### config.mk
export PLATFORM = asap7
export DESIGN_NAME = datamover_cmd_arbiter
export DESIGN_NICKNAME = d
export VERILOG_FILES = /design/src/rtl/datamover_pkg.sv /design/src/rtl/dm_id_fifo.sv /design/src/rtl/datamover_cmd_arbiter.sv
export SDC_FILE = /design/constraint.sdc
export NUM_CORES = 1
export LEC_CHECK = 0
export BUFFER_PORTS_ARGS = -buffer_cell BUFx3_ASAP7_75t_R
export CAP_MARGIN = 40
export CORE_MARGIN = 1.5
export CORE_UTILIZATION = 53
export CORNER = BC
export CTS_BUF_LIST = BUFx8_ASAP7_75t_R BUFx16f_ASAP7_75t_R
export DETAILED_ROUTE_END_ITERATION = 8
export GPL_ROUTABILITY_DRIVEN = 0
export GPL_TIMING_DRIVEN = 0
export HOLD_SLACK_MARGIN = 12.0
export PLACE_DENSITY = 0.88
export RECOVER_POWER = 25
export SYNTH_ARGS = -nofsm -noshare
export SYNTH_HDL_FRONTEND = slang
export SYNTH_SLANG_ARGS = --single-unit
### constraint.sdc
# times in ps, capacitances in fF
create_clock -name clk -period 470 [get_ports clk]
set_clock_uncertainty 10 [all_clocks]
set_input_delay 94 -clock clk [delete_from_list [all_inputs] [get_ports clk]]
set_output_delay 94 -clock clk [all_outputs]
set_load 0.5 [all_outputs]
### src/rtl/datamover_pkg.sv
// rtl/datamover_pkg.sv - DataMover command/status field layout and command packing helper
package datamover_pkg;

  localparam int DM_CMD_W    = 72;
  localparam int DM_BTT_LSB  = 0;
  localparam int DM_BTT_W    = 23;
  localparam int DM_TYPE_BIT = 23;
  localparam int DM_ADDR_LSB = 32;
  localparam int DM_ADDR_W   = 32;
  localparam int DM_TAG_LSB  = 64;
  localparam int DM_TAG_W    = 4;

  localparam logic DM_TYPE_INCR = 1'b1;

  localparam int DM_STS_TAG_LSB = 0;
  localparam int DM_STS_INTERR  = 4;
  localparam int DM_STS_DECERR  = 5;
  localparam int DM_STS_SLVERR  = 6;
  localparam int DM_STS_OKAY    = 7;

  typedef enum logic {
    ST_IDLE  = 1'b0,
    ST_ISSUE = 1'b1
  } arb_state_e;

  function automatic logic [DM_CMD_W-1:0] dm_pack_cmd(
    input logic [DM_TAG_W-1:0]  tag,
    input logic [DM_ADDR_W-1:0] addr,
    input logic [DM_BTT_W-1:0]  btt
  );
    logic [DM_CMD_W-1:0] cmd;
    cmd                             = '0;
    cmd[DM_TAG_LSB +: DM_TAG_W]     = tag;
    cmd[DM_ADDR_LSB +: DM_ADDR_W]   = addr;
    cmd[DM_TYPE_BIT]                = DM_TYPE_INCR;
    cmd[DM_BTT_LSB +: DM_BTT_W]     = btt;
    return cmd;
  endfunction

endpackage

### src/rtl/dm_id_fifo.sv
// rtl/dm_id_fifo.sv - in-order FIFO of requester ids awaiting DataMover status
module dm_id_fifo #(
  parameter int W     = 2,
  parameter int DEPTH = 8
) (
  input  logic                     clk,
  input  logic                     rst_n,
  input  logic                     push,
  input  logic [W-1:0]             push_data,
  input  logic                     pop,
  output logic [W-1:0]             pop_data,
  output logic                     full,
  output logic                     empty,
  output logic [$clog2(DEPTH):0]   count
);

  localparam int PTR_W = $clog2(DEPTH);
  localparam int CNT_W = PTR_W + 1;

  logic [W-1:0]     mem_q [DEPTH];
  logic [W-1:0]     mem_d [DEPTH];
  logic [PTR_W-1:0] wr_q, wr_d;
  logic [PTR_W-1:0] rd_q, rd_d;
  logic [CNT_W-1:0] cnt_q, cnt_d;
  logic             do_push;
  logic             do_pop;

  assign full     = (cnt_q == CNT_W'(DEPTH));
  assign empty    = (cnt_q == '0);
  assign count    = cnt_q;
  assign pop_data = mem_q[rd_q];

  // Pointers wrap naturally because DEPTH is a power of two
  always_comb begin
    mem_d   = mem_q;
    wr_d    = wr_q;
    rd_d    = rd_q;
    cnt_d   = cnt_q;
    do_push = push & ~full;
    do_pop  = pop & ~empty;
    if (do_push) begin
      mem_d[wr_q] = push_data;
      wr_d        = wr_q + 1'b1;
    end
    if (do_pop) begin
      rd_d = rd_q + 1'b1;
    end
    case ({do_push, do_pop})
      2'b10:   cnt_d = cnt_q + 1'b1;
      2'b01:   cnt_d = cnt_q - 1'b1;
      default: cnt_d = cnt_q;
    endcase
  end

  always_ff @(posedge clk or negedge rst_n) begin
    if (!rst_n) begin
      mem_q <= '{default: '0};
      wr_q  <= '0;
      rd_q  <= '0;
      cnt_q <= '0;
    end else begin
      mem_q <= mem_d;
      wr_q  <= wr_d;
      rd_q  <= rd_d;
      cnt_q <= cnt_d;
    end
  end

endmodule

### src/rtl/datamover_cmd_arbiter.sv
// rtl/datamover_cmd_arbiter.sv - round-robin sharing of one DataMover cmd/sts channel pair
module datamover_cmd_arbiter
  import datamover_pkg::*;
#(
  parameter int N_REQ     = 4,
  parameter int OUT_DEPTH = 8
) (
  input  logic                         clk,
  input  logic                         aresetn,
  input  logic [N_REQ-1:0]             req_valid,
  output logic [N_REQ-1:0]             req_ready,
  input  logic [N_REQ*32-1:0]          req_addr,
  input  logic [N_REQ*23-1:0]          req_btt,
  output logic [N_REQ-1:0]             cpl_valid,
  output logic [7:0]                   cpl_status,
  output logic [71:0]                  cmd_tdata,
  output logic                         cmd_tvalid,
  input  logic                         cmd_tready,
  input  logic [7:0]                   sts_tdata,
  input  logic                         sts_tvalid,
  output logic                         sts_tready,
  output logic [$clog2(OUT_DEPTH):0]   outstanding,
  output logic                         tag_error
);

  localparam int ID_W = (N_REQ > 1) ? $clog2(N_REQ) : 1;

  arb_state_e        state_q, state_d;
  logic [ID_W-1:0]   rr_q, rr_d;
  logic [ID_W-1:0]   gnt_q, gnt_d;
  logic [71:0]       cmd_q, cmd_d;
  logic              armed_q, armed_d;
  logic [N_REQ-1:0]  cpl_valid_q, cpl_valid_d;
  logic [7:0]        cpl_status_q, cpl_status_d;
  logic              tag_error_q, tag_error_d;

  logic              gnt_found;
  logic [ID_W-1:0]   gnt_idx;
  logic [ID_W-1:0]   cand;
  int                idx;
  logic              fifo_push;
  logic              fifo_pop;
  logic              fifo_full;
  logic              fifo_empty;
  logic [ID_W-1:0]   fifo_head;

  assign cmd_tvalid = (state_q == ST_ISSUE);
  assign cmd_tdata  = cmd_q;
  assign cpl_valid  = cpl_valid_q;
  assign cpl_status = cpl_status_q;
  assign tag_error  = tag_error_q;
  assign sts_tready = 1'b1;

  // Search starts one past the last winner so every requester gets a turn
  always_comb begin
    gnt_found = 1'b0;
    gnt_idx   = '0;
    idx       = 0;
    cand      = '0;
    for (int k = 1; k <= N_REQ; k++) begin
      idx = int'(rr_q) + k;
      if (idx >= N_REQ) idx = idx - N_REQ;
      cand = ID_W'(idx);
      if (!gnt_found && req_valid[cand]) begin
        gnt_found = 1'b1;
        gnt_idx   = cand;
      end
    end
  end

  always_comb begin
    state_d   = state_q;
    rr_d      = rr_q;
    gnt_d     = gnt_q;
    cmd_d     = cmd_q;
    armed_d   = 1'b1;
    req_ready = '0;
    fifo_push = 1'b0;
    case (state_q)
      ST_IDLE: begin
        if (armed_q && gnt_found && !fifo_full) begin
          req_ready[gnt_idx] = 1'b1;
          cmd_d   = dm_pack_cmd(DM_TAG_W'(gnt_idx),
                                req_addr[32*gnt_idx +: 32],
                                req_btt[23*gnt_idx +: 23]);
          rr_d    = gnt_idx;
          gnt_d   = gnt_idx;
          state_d = ST_ISSUE;
        end
      end
      ST_ISSUE: begin
        if (cmd_tready) begin
          fifo_push = 1'b1;
          state_d   = ST_IDLE;
        end
      end
      default: state_d = ST_IDLE;
    endcase
  end

  // Completions are routed in issue order; a tag mismatch is flagged but not re-routed
  always_comb begin
    cpl_valid_d  = '0;
    cpl_status_d = cpl_status_q;
    tag_error_d  = tag_error_q;
    fifo_pop     = 1'b0;
    if (sts_tvalid) begin
      if (!fifo_empty) begin
        fifo_pop               = 1'b1;
        cpl_valid_d[fifo_head] = 1'b1;
        cpl_status_d           = sts_tdata;
        if (sts_tdata[DM_STS_TAG_LSB +: DM_TAG_W] != DM_TAG_W'(fifo_head)) begin
          tag_error_d = 1'b1;
        end
      end else begin
        tag_error_d = 1'b1;
      end
    end
  end

  always_ff @(posedge clk or negedge aresetn) begin
    if (!aresetn) begin
      state_q      <= ST_IDLE;
      rr_q         <= ID_W'(N_REQ - 1);
      gnt_q        <= '0;
      cmd_q        <= '0;
      armed_q      <= 1'b0;
      cpl_valid_q  <= '0;
      cpl_status_q <= '0;
      tag_error_q  <= 1'b0;
    end else begin
      state_q      <= state_d;
      rr_q         <= rr_d;
      gnt_q        <= gnt_d;
      cmd_q        <= cmd_d;
      armed_q      <= armed_d;
      cpl_valid_q  <= cpl_valid_d;
      cpl_status_q <= cpl_status_d;
      tag_error_q  <= tag_error_d;
    end
  end

  dm_id_fifo #(
    .W     (ID_W),
    .DEPTH (OUT_DEPTH)
  ) u_id_fifo (
    .clk       (clk),
    .rst_n     (aresetn),
    .push      (fifo_push),
    .push_data (gnt_q),
    .pop       (fifo_pop),
    .pop_data  (fifo_head),
    .full      (fifo_full),
    .empty     (fifo_empty),
    .count     (outstanding)
  );

endmodule

==> results of run 1 <==
-- placed cells by master (no fill, tap or decap) --
cell type and instances:
AND2x2_ASAP7_75t_R 156, NOR2x1_ASAP7_75t_R 2, AOI221x1_ASAP7_75t_R 1, DFFASRHQNx1_ASAP7_75t_R 101, AO22x1_ASAP7_75t_R 1, BUFx2_ASAP7_75t_R 44, OA31x2_ASAP7_75t_R 2, AOI21x1_ASAP7_75t_R 2
BUFx8_ASAP7_75t_R 12, AO222x2_ASAP7_75t_R 12, INVx5_ASAP7_75t_R 1, BUFx6f_ASAP7_75t_R 2, OA211x2_ASAP7_75t_R 9, OR2x2_ASAP7_75t_R 3, BUFx3_ASAP7_75t_R 329, AO32x1_ASAP7_75t_R 31
AND2x4_ASAP7_75t_R 2, NAND3x1_ASAP7_75t_R 1, AO221x1_ASAP7_75t_R 1, XNOR2x2_ASAP7_75t_R 11, INVx2_ASAP7_75t_R 2, FAx1_ASAP7_75t_R 1, BUFx4f_ASAP7_75t_R 5, TIELOx1_ASAP7_75t_R 14
OAI21x1_ASAP7_75t_R 5, NAND2x1_ASAP7_75t_R 32, OA21x2_ASAP7_75t_R 50, AND3x2_ASAP7_75t_R 1, INVx1_ASAP7_75t_R 98, OR4x1_ASAP7_75t_R 4, AO21x1_ASAP7_75t_R 66, AND4x1_ASAP7_75t_R 2
OA222x2_ASAP7_75t_R 12, TIEHIx1_ASAP7_75t_R 103, OR3x1_ASAP7_75t_R 41, AND3x1_ASAP7_75t_R 11
-- critical path, delay by kind of cell --
family | cells | cell delay, ps
AO/OA/AOI/OAI | 1 | 18
AND/OR/NAND/NOR | 3 | 63
buffers and inverters | 4 | 69
-- worst min-delay path by stage --
stage	end	slack, ps	from
final	cmd_tdata[23]	27	cmd_tdata[23]
after global routing	cmd_tdata[23]	29	cmd_tdata[23]
after CTS	cmd_tdata[23]	28	cmd_tdata[23]
after detailed placement	cmd_tdata[23]	27	cmd_tdata[23]
after global placement	cmd_tdata[23]	27	cmd_tdata[23]
after floorplan	cmd_tdata[23]	26	cmd_tdata[23]
-- where the power goes --
| group | total (mW) | leakage, nW | internal (mW) | switching, mW |
|---|---|---|---|---|
| registers | 0.600 | 11.8 | 0.528 | 0.0718 |
| clock network | 0.230 | 1.99 | 0.119 | 0.111 |
| logic | 1.12 | 64.2 | 0.639 | 0.480 |
-- stage by stage --
| step | hold slack (ps) | worst slack, ps | area [µm²] |
|---|---|---|---|
| 2_1_floorplan | 26.0 | 161 | 98.9 |
| 3_3_place_gp | 27.4 | 120 | 129 |
| 3_5_place_dp | 27.3 | 119 | 130 |
| 4_1_cts | 27.8 | 118 | 132 |
| 5_1_grt | 28.9 | 110 | 132 |
| 6_report | 27.5 | 116 | 132 |
-- sequential cells by signal, summed over array words and instances, names as in the netlist --
| name | count |
|---|---|
| cmd_tvalid | 1 |
| u_id_fifo.rd_q | 3 |
| cpl_status | 8 |
| u_id_fifo.wr_q | 3 |
| u_id_fifo.mem_q | 16 |
| cpl_valid | 4 |
| cmd_tdata | 56 |
| gnt_q | 2 |
| rr_q | 2 |
| u_id_fifo.count | 4 |
| armed_q | 1 |
| tag_error | 1 |
-- routing by layer --
metal | track usage (%) | vias up | share of wire, %
M6 | 0 | 0 | 0
M3 | 23.0 | 768 | 43
M5 | 7.73 | 2 | 10
M4 | 8.74 | 227 | 18
M2 | 24.3 | 4291 | 29
M7 | 0 | - | 0
M1 | - | 3182 | -
-- cell families after synthesis --
group / count (synthesis) / share of synthesized area, %
XOR/XNOR: 11 / 1.88
other: 2 / 0.0932
AND/OR/NAND/NOR: 255 / 24.1
buffers and inverters: 161 / 10.1
flip-flops: 101 / 40.8
adder cells (fa/ha/maj): 1 / 0.217
AO/OA/AOI/OAI: 192 / 22.9
-- final cells by class --
| cell class | count | area share (%) |
|---|---|---|
| multi-input cells | 459 | 35.0 |
| flip-flops and latches | 101 | 29.1 |
| repair buffers | 316 | 21.0 |
| plain buffers | 64 | 3.98 |
| tie cells | 117 | 3.89 |
| inverters | 97 | 3.22 |
| well taps | 96 | 2.13 |
| clock buffers | 12 | 1.59 |
| clock inverters | 4 | 0.199 |
==> Implementation_results.wiki, run 1 <==
{| class="wikitable"
! Metric !! Value
|-
| Max-slew headroom || 37.5%
|-
| Required time at the worst-slack endpoint || 366 ps
|-
| GR Util All Layers || 12.8%
|-
| Detailed-placement wirelength estimate || 2370 µm
|-
| Post-CTS Resized || 0
|-
| Worst hold path type || reg2reg
|-
| Area occupied by registers || 38.3 µm²
|-
| Cell count of the worst hold path || 1
|-
| Total grt overflow || 0
|-
| Total setup violations reported at the end of the flow || 0
|-
| Root buffer cell || BUFx8_ASAP7_75t_R
|-
| Pins over their slew limit || 0
|-
| Mean instance size in the synthesized netlist || 0.130 µm²
|-
| Num CTS Buffers || 9
|-
| Number of standard-cell rows in the floorplan || 48
|-
| Count of pins on the block boundary || 331
|-
| Total of fill cells in the finished design || 967
|-
| Synth-to-layout area growth || 40.3%
|-
| CP max stage delay || 28 ps
|-
| Kind of start point of the critical path || primary input
|-
| Worst voltage drop across the vdd grid || 3.78 mV
|-
| Number of remaining DRC errors || 0
|-
| Port-buffer cells || 315
|-
| Post-route ant nets || 0
|-
| TritonCTS clock tree || done
|-
| Pwr Total || 1.95 mW
|-
| Ordered cell list for the critical path || BUFx3 -> OR4x1 -> AND3x1 -> OA21x2 -> BUFx6f -> BUFx2 -> AND3x1 -> BUFx3
|-
| Post-Synthesis Cell Area || 93.9 µm²
|-
| Clock period minus final worst setup slack || 354 ps
|-
| Die Outline Area || 266 µm²
|-
| Chip height || 16.3 µm
|-
| Bufs on Longest Clock Path || 2
|-
| Nets || 1402
|-
| Detailed Routing Iterations Pass 1 || 4
|-
| Detailed-route vias per instance || 6.69
|-
| Setup Fix Bufs, Post-CTS || 0
|-
| Average wire per standard cell || 2.25 µm
|-
| Type of the worst setup path || in2out
|-
| FMAX || 2.82 GHz
|-
| Fraction of layout instances using a drive strength above 1 || 55.8%
|-
| Die extent in x || 16.3 µm
|-
| Largest net degree at the start of global routing || 56
|-
| Setup slack of the worst register-to-register path || 205 ps
|-
| Slowest cell on the critical path || OR4x1_ASAP7_75t_R
|-
| Number of inserted diodes || 0
|-
| Biggest fanout along the worst timing path || 10
|-
| Ratio of total power to cell area || 14800 nW/µm²
|-
| M4 wire length || 514 µm
|-
| CP startpoint || req_valid[3]
|-
| Synthesis-stage register bit count || 101
|-
| Initial cell density of the core || 54.5%
|-
| Max-capacitance violation count || 0
|-
| Routed length on M2 || 824 µm
|-
| Finished Layout Cells || 1266
|-
| # clock sinks || 101
|-
| Top_reg_cell synth || DFFASRHQNx1_ASAP7_75t_R
|-
| Final-layout setup total negative slack || 0 ps
|-
| Number of hold-repair buffers added at the cts stage || 0
|-
| Total M3 wirelength after detailed routing || 1230 µm
|-
| Starting DRC count in detailed routing || 175
|-
| Element type at the critical path end || output pin
|-
| Deepest level of the CTS H-tree || 3
|-
| Placeable core area || 172 µm²
|-
| Count of warnings emitted by yosys || 1
|-
| Worst Reg-to-Reg Cells || 10
|-
| Cell count after synthesis || 723
|-
| Arrival time at the worst endpoint || 250 ps
|-
| Core utilization of the finished layout || 76.5%
|-
| Largest area contributor in the netlist || DFFASRHQNx1_ASAP7_75t_R
|-
| Worst-skew pair later-pin latency || 42 ps
|-
| Status || finished, final reports clean
|-
| FF-to-FF End || u_id_fifo.count[2]
|-
| Final cycle utilization of the critical path || 75.4%
|-
| Async set-reset flop share out of synthesis || 100%
|-
| Top-area cell type share of the netlist area || 40.8%
|-
| Multi-input gate area || 46.0 µm²
|-
| Sequential cell area fraction in the yosys report || 40.8%
|-
| Number of global-route vias before repair || 8169
|-
| First-pass GRT wire length || 4260 µm
|-
| End point of the critical path || req_ready[0]
|-
| Vias after detailed routing || 8470
|-
| Synth area leaders || DFFASRHQNx1_ASAP7_75t_R (41%), AND2x2_ASAP7_75t_R (15%), AO21x1_ASAP7_75t_R (6.1%)
|-
| Routed wire length || 2850 µm
|-
| Leading cell types by count after synthesis || AND2x2_ASAP7_75t_R (156), DFFASRHQNx1_ASAP7_75t_R (101), INVx1_ASAP7_75t_R (97)
|-
| Leakage dissipation || 78.0 nW
|-
| RSZ-0062 raised after global routing || false
|-
| Worst reg2reg startpoint || u_id_fifo.count[2]
|-
| Most numerous cell in the Yosys netlist || AND2x2_ASAP7_75t_R
|-
| Number of different library cells in the post-synthesis netlist || 33
|-
| Placed insts || 1250
|-
| Hold Fails Final Rpt || 0
|-
| Worst Max-Slew Pin Slew || 200 ps
|-
| Clk slew on worst S/H paths || 15 ps
|}
Note: power is estimated with default switching activity, not from simulation.
==> run 2: changes to the inputs <==
ABC_AREA = 1   (was unset)
PLACE_DENSITY = 0.84   (was 0.88)
clock period = 330 ps   (was 470 ps; I/O delays follow)
==> run 2 against run 1 <==
  * The flow now finishes with violations (negative setup slack)
  * Final cell count grew 30%
  * Non-clock buffer count grew 27
  * Clock-buffer cell count shrank 3
  * Die area grew 26%
  * Via count grew 23%
  * Critical path type is now reg2out
==> Implementation_results.wiki, run 2 <==
{| class="wikitable"
! Metric !! Value
|-
| Status || finished, violations left (was finished, final reports clean)
|-
| Violations in the final reports || negative setup slack
|-
| Arrival time at the worst endpoint || 267 ps (was 250 ps)
|-
| Async set-reset flop share out of synthesis || 100% (unchanged)
|-
| Final-layout setup total negative slack || -26.5 ps (was 0 ps)
|-
| Detailed-route vias per instance || 6.30 (was 6.69)
|-
| Number of different library cells in the post-synthesis netlist || 29 (was 33)
|-
| Worst Max-Slew Pin Slew || 201 ps (was 200 ps)
|-
| Max-slew headroom || 37.1% (was 37.5%)
|-
| Leading cell types by count after synthesis || INVx1_ASAP7_75t_R (214), NAND2x1_ASAP7_75t_R (174), AOI21x1_ASAP7_75t_R (146) (was AND2x2_ASAP7_75t_R (156), DFFASRHQNx1_ASAP7_75t_R (101), INVx1_ASAP7_75t_R (97))
|-
| Psw || 2.73 mW (was 663 µW)
|-
| Most numerous cell in the Yosys netlist || INVx1_ASAP7_75t_R (was AND2x2_ASAP7_75t_R)
|-
| Max reg flops || 56 (unchanged)
|-
| Required time at the worst-slack endpoint || 254 ps (was 366 ps)
|-
| Worst voltage drop across the vdd grid || 11.9 mV (was 3.78 mV)
|-
| Type of the worst setup path || reg2out (was in2out)
|-
| Number of remaining DRC errors || 0 (unchanged)
|-
| Largest net degree at the start of global routing || 55 (was 56)
|-
| Ratio of total power to cell area || 31500 nW/µm² (was 14800 nW/µm²)
|-
| CP max stage delay || 43 ps (was 28 ps)
|-
| Port-buffer cells || 315 (unchanged)
|-
| GR Util All Layers || 11.9% (was 12.8%)
|-
| Detailed Routing Iterations Pass 1 || 4 (unchanged)
|-
| M4 wire length || 482 µm (was 514 µm)
|-
| Total grt overflow || 0 (unchanged)
|-
| Synthesis-stage register bit count || 101 (unchanged)
|-
| Initial cell density of the core || 53.7% (was 54.5%)
|-
| Largest area contributor in the netlist || DFFASRHQNx1_ASAP7_75t_R (unchanged)
|-
| Num CTS Buffers || 9 (unchanged)
|-
| Combinational cell fraction of total power || 75.2% (was 57.4%)
|-
| Sequential cell area fraction in the yosys report || 30.9% (was 40.8%)
|-
| Number of hold-repair buffers added at the cts stage || 0 (unchanged)
|-
| Setup ws final || -13.2 ps (was 116 ps)
|-
| Total setup violations reported at the end of the flow || 4 (was 0)
|-
| Final instance area || 166 µm² (was 132 µm²)
|-
| Die extent in x || 18.3 µm (was 16.3 µm)
|-
| Nets || 1769 (was 1402)
|-
| Worst hold path type || in2reg (was reg2reg)
|-
| Deepest level of the CTS H-tree || 3 (unchanged)
|-
| Switching power share of the total || 52.2% (was 34.0%)
|-
| Total of fill cells in the finished design || 1288 (was 967)
|-
| Average wire per standard cell || 2.03 µm (was 2.25 µm)
|-
| Post-route ant nets || 0 (unchanged)
|-
| RSZ-0062 raised after global routing || true (was false)
|-
| Area occupied by registers || 38.3 µm² (unchanged)
|-
| Biggest fanout along the worst timing path || 6 (was 10)
|-
| TritonCTS clock tree || done (unchanged)
|-
| Worst-skew pair later-pin latency || 45 ps (was 42 ps)
|-
| # clock sinks || 101 (unchanged)
|-
| Kind of start point of the critical path || flop (was primary input)
|-
| Detailed-placement wirelength estimate || 2710 µm (was 2370 µm)
|-
| Multi-input gate area || 70.9 µm² (was 46.0 µm²)
|-
| Root buffer cell || BUFx8_ASAP7_75t_R (unchanged)
|-
| Cell count after synthesis || 1073 (was 723)
|-
| Top_reg_cell synth || DFFASRHQNx1_ASAP7_75t_R (unchanged)
|-
| Top-area cell type share of the netlist area || 30.9% (was 40.8%)
|-
| Mean instance size in the synthesized netlist || 0.116 µm² (was 0.130 µm²)
|-
| Routed length on M2 || 1080 µm (was 824 µm)
|-
| Cell-internal power || 2.50 mW (was 1.29 mW)
|-
| Number of inserted diodes || 0 (unchanged)
|-
| Hold Fails Final Rpt || 0 (unchanged)
|-
| Cell area after placement || 160 µm² (was 130 µm²)
|-
| Chip height || 18.3 µm (was 16.3 µm)
|-
| Starting DRC count in detailed routing || 119 (was 175)
|-
| Max-capacitance violation count || 0 (unchanged)
|-
| Finished Layout Cells || 1649 (was 1266)
|-
| Placed insts || 1616 (was 1250)
|-
| Leakage dissipation || 90.2 nW (was 78.0 nW)
|-
| Clock period minus final worst setup slack || 343 ps
|-
| Count of pins on the block boundary || 331 (unchanged)
|-
| Synth area leaders || DFFASRHQNx1_ASAP7_75t_R (31%), AOI21x1_ASAP7_75t_R (14%), NAND2x1_ASAP7_75t_R (12%) (was DFFASRHQNx1_ASAP7_75t_R (41%), AND2x2_ASAP7_75t_R (15%), AO21x1_ASAP7_75t_R (6.1%))
|-
| Number of global-route vias before repair || 9952 (was 8169)
|-
| Clk network pwr share || 6.8% (was 11.8%)
|-
| Core utilization of the finished layout || 72.0% (was 76.5%)
|-
| Leading cell types in the layout, fill and taps excluded || BUFx3_ASAP7_75t_R (338), INVx1_ASAP7_75t_R (212), NAND2x1_ASAP7_75t_R (168) (was BUFx3_ASAP7_75t_R (329), AND2x2_ASAP7_75t_R (156), TIEHIx1_ASAP7_75t_R (103))
|-
| Total M3 wirelength after detailed routing || 1520 µm (was 1230 µm)
|-
| Count of warnings emitted by yosys || 1 (unchanged)
|-
| Number of standard-cell rows in the floorplan || 56 (was 48)
|-
| Fraction of layout instances using a drive strength above 1 || 31.6% (was 55.8%)
|-
| Ordered cell list for the critical path || BUFx6f -> BUFx6f -> NAND2x2 -> OAI21x1 -> NAND2x1 -> NAND3x1 -> NOR2x1 -> OAI21x1 -> INVx1 -> BUFx10 -> AND3x1 -> BUFx3 (was BUFx3 -> OR4x1 -> AND3x1 -> OA21x2 -> BUFx6f -> BUFx2 -> AND3x1 -> BUFx3)
|-
| Element type at the critical path end || output pin (unchanged)
|-
| Die Outline Area || 335 µm² (was 266 µm²)
|-
| Final cycle utilization of the critical path || 104%
|-
| Kind of cell adding the most delay to the critical path || buffers and inverters (unchanged)
|-
| Pins over their slew limit || 0 (unchanged)
|-
| Most common library cell in the layout ignoring fill and taps || BUFx3_ASAP7_75t_R (unchanged)
|-
| Placeable core area || 231 µm² (was 172 µm²)
|-
| Routed wire length || 3350 µm (was 2850 µm)
|-
| First-pass GRT wire length || 5170 µm (was 4260 µm)
|-
| Bufs and invs on worst path || 5 (was 4)
|-
| Bufs on Longest Clock Path || 2 (unchanged)
|-
| Synth-to-layout area growth || 34.1% (was 40.3%)
|-
| Post-Synthesis Cell Area || 124 µm² (was 93.9 µm²)
|-
| Sequential share of power || 18.0% (was 30.8%)
|-
| FMAX || 2.91 GHz
|-
| Vias after detailed routing || 10400 (was 8470)
|-
| Clk slew on worst S/H paths || 18 ps (was 15 ps)
|-
| Slowest cell on the critical path || DFFASRHQNx1_ASAP7_75t_R (was OR4x1_ASAP7_75t_R)
|}
==> run 2: cell types whose count changed in the layout (fill, tap and decap cells not counted), moves of 47 or more <==
cell / before / now
OA21x2_ASAP7_75t_R: 50 / 3
AND2x2_ASAP7_75t_R: 156 / 6
NOR2x1_ASAP7_75t_R: 2 / 131
INVx1_ASAP7_75t_R: 98 / 212
OAI21x1_ASAP7_75t_R: 5 / 56
AOI21x1_ASAP7_75t_R: 2 / 146
NAND2x1_ASAP7_75t_R: 32 / 168
==> run 2: layout make-up <==
type	instances	share of cell area, %
timing repair buffer	337	17.8
tie	117	3.08
multi-input combinational	681	42.6
clock buffer	9	0.947
buffer	70	3.73
tap	112	1.96
sequential	101	23.0
inverter	215	5.71
clock inverter	7	1.14
==> run 2: stage by stage <==
step | hold slack, ps | power (mW) | setup slack (ps)
after floorplan | 25.8 | 3.99 | 21.6
after global placement | 27.2 | 4.67 | -31.7
after detailed placement | 27.7 | 4.71 | -32.9
after CTS | 18.1 | 5.22 | -12.9
after global routing | 18.0 | 5.44 | -21.8
final | 19.8 | 5.24 | -13.2
==> run 2: what timing repair did <==
item | in CTS | in global routing
gates resized for setup | 23 | 13
endpoints found under the setup margin | 4 | 14
setup buffers | 14 | 7
pin swaps | 14 | 17
==> run 2: kinds of logic (layout without fill, tap and decap cells) <==
kind of cell    after synthesis  after routing  share of synthesized area [%]
flops                       101            101                           30.9
xor+xnor                     11             11                           1.42
fa+ha+maj                     1              1                          0.165
buf+inv                     289            638                           12.5
other cells                   2            117                         0.0705
compound gates              264            264                           23.5
simple gates                405            405                           31.5
==> run 2: worst paths after layout <==
check                               from            end  slack (ps)  cells after the start
hold reg to reg            cmd_tdata[23]  cmd_tdata[23]          28                      1
min in group asynchronous        aresetn  cpl_status[0]          33                      1
max in group asynchronous        aresetn        rr_q[1]         108                      2
hold / removal                sts_tvalid      tag_error          20                      3
setup / recovery                 rr_q[0]   req_ready[2]         -13                     12
setup reg to reg                 rr_q[0]  cmd_tdata[33]           9                     15
==> run 2: per-layer routing <==
metal	GRT usage, %	vias up	share of wire, %
M3	22.6	749	45
M5	5.82	2	7.8
M7	0	-	0
M2	24.7	5379	32
M6	0	0	0
M4	5.69	203	14
M1	-	4057	-
==> run 2: tightest hold or removal path: cells and delay by family <==
family	cells	cell delay [ps]
buffers and inverters	1	11
AO/OA/AOI/OAI	1	5
AND/OR/NAND/NOR	1	5
==> run 2: power by group through the flow <==
| stage | Sequential [mW] | Clock (mW) | Combinational (mW) |
|---|---|---|---|
| 2_1_floorplan | 0.935 | 0 | 3.06 |
| 3_3_place_gp | 0.948 | 0 | 3.73 |
| 3_5_place_dp | 0.952 | 0 | 3.76 |
| 4_1_cts | 0.939 | 0.359 | 3.92 |
| 5_1_grt | 0.951 | 0.372 | 4.12 |
| 6_report | 0.940 | 0.356 | 3.94 |
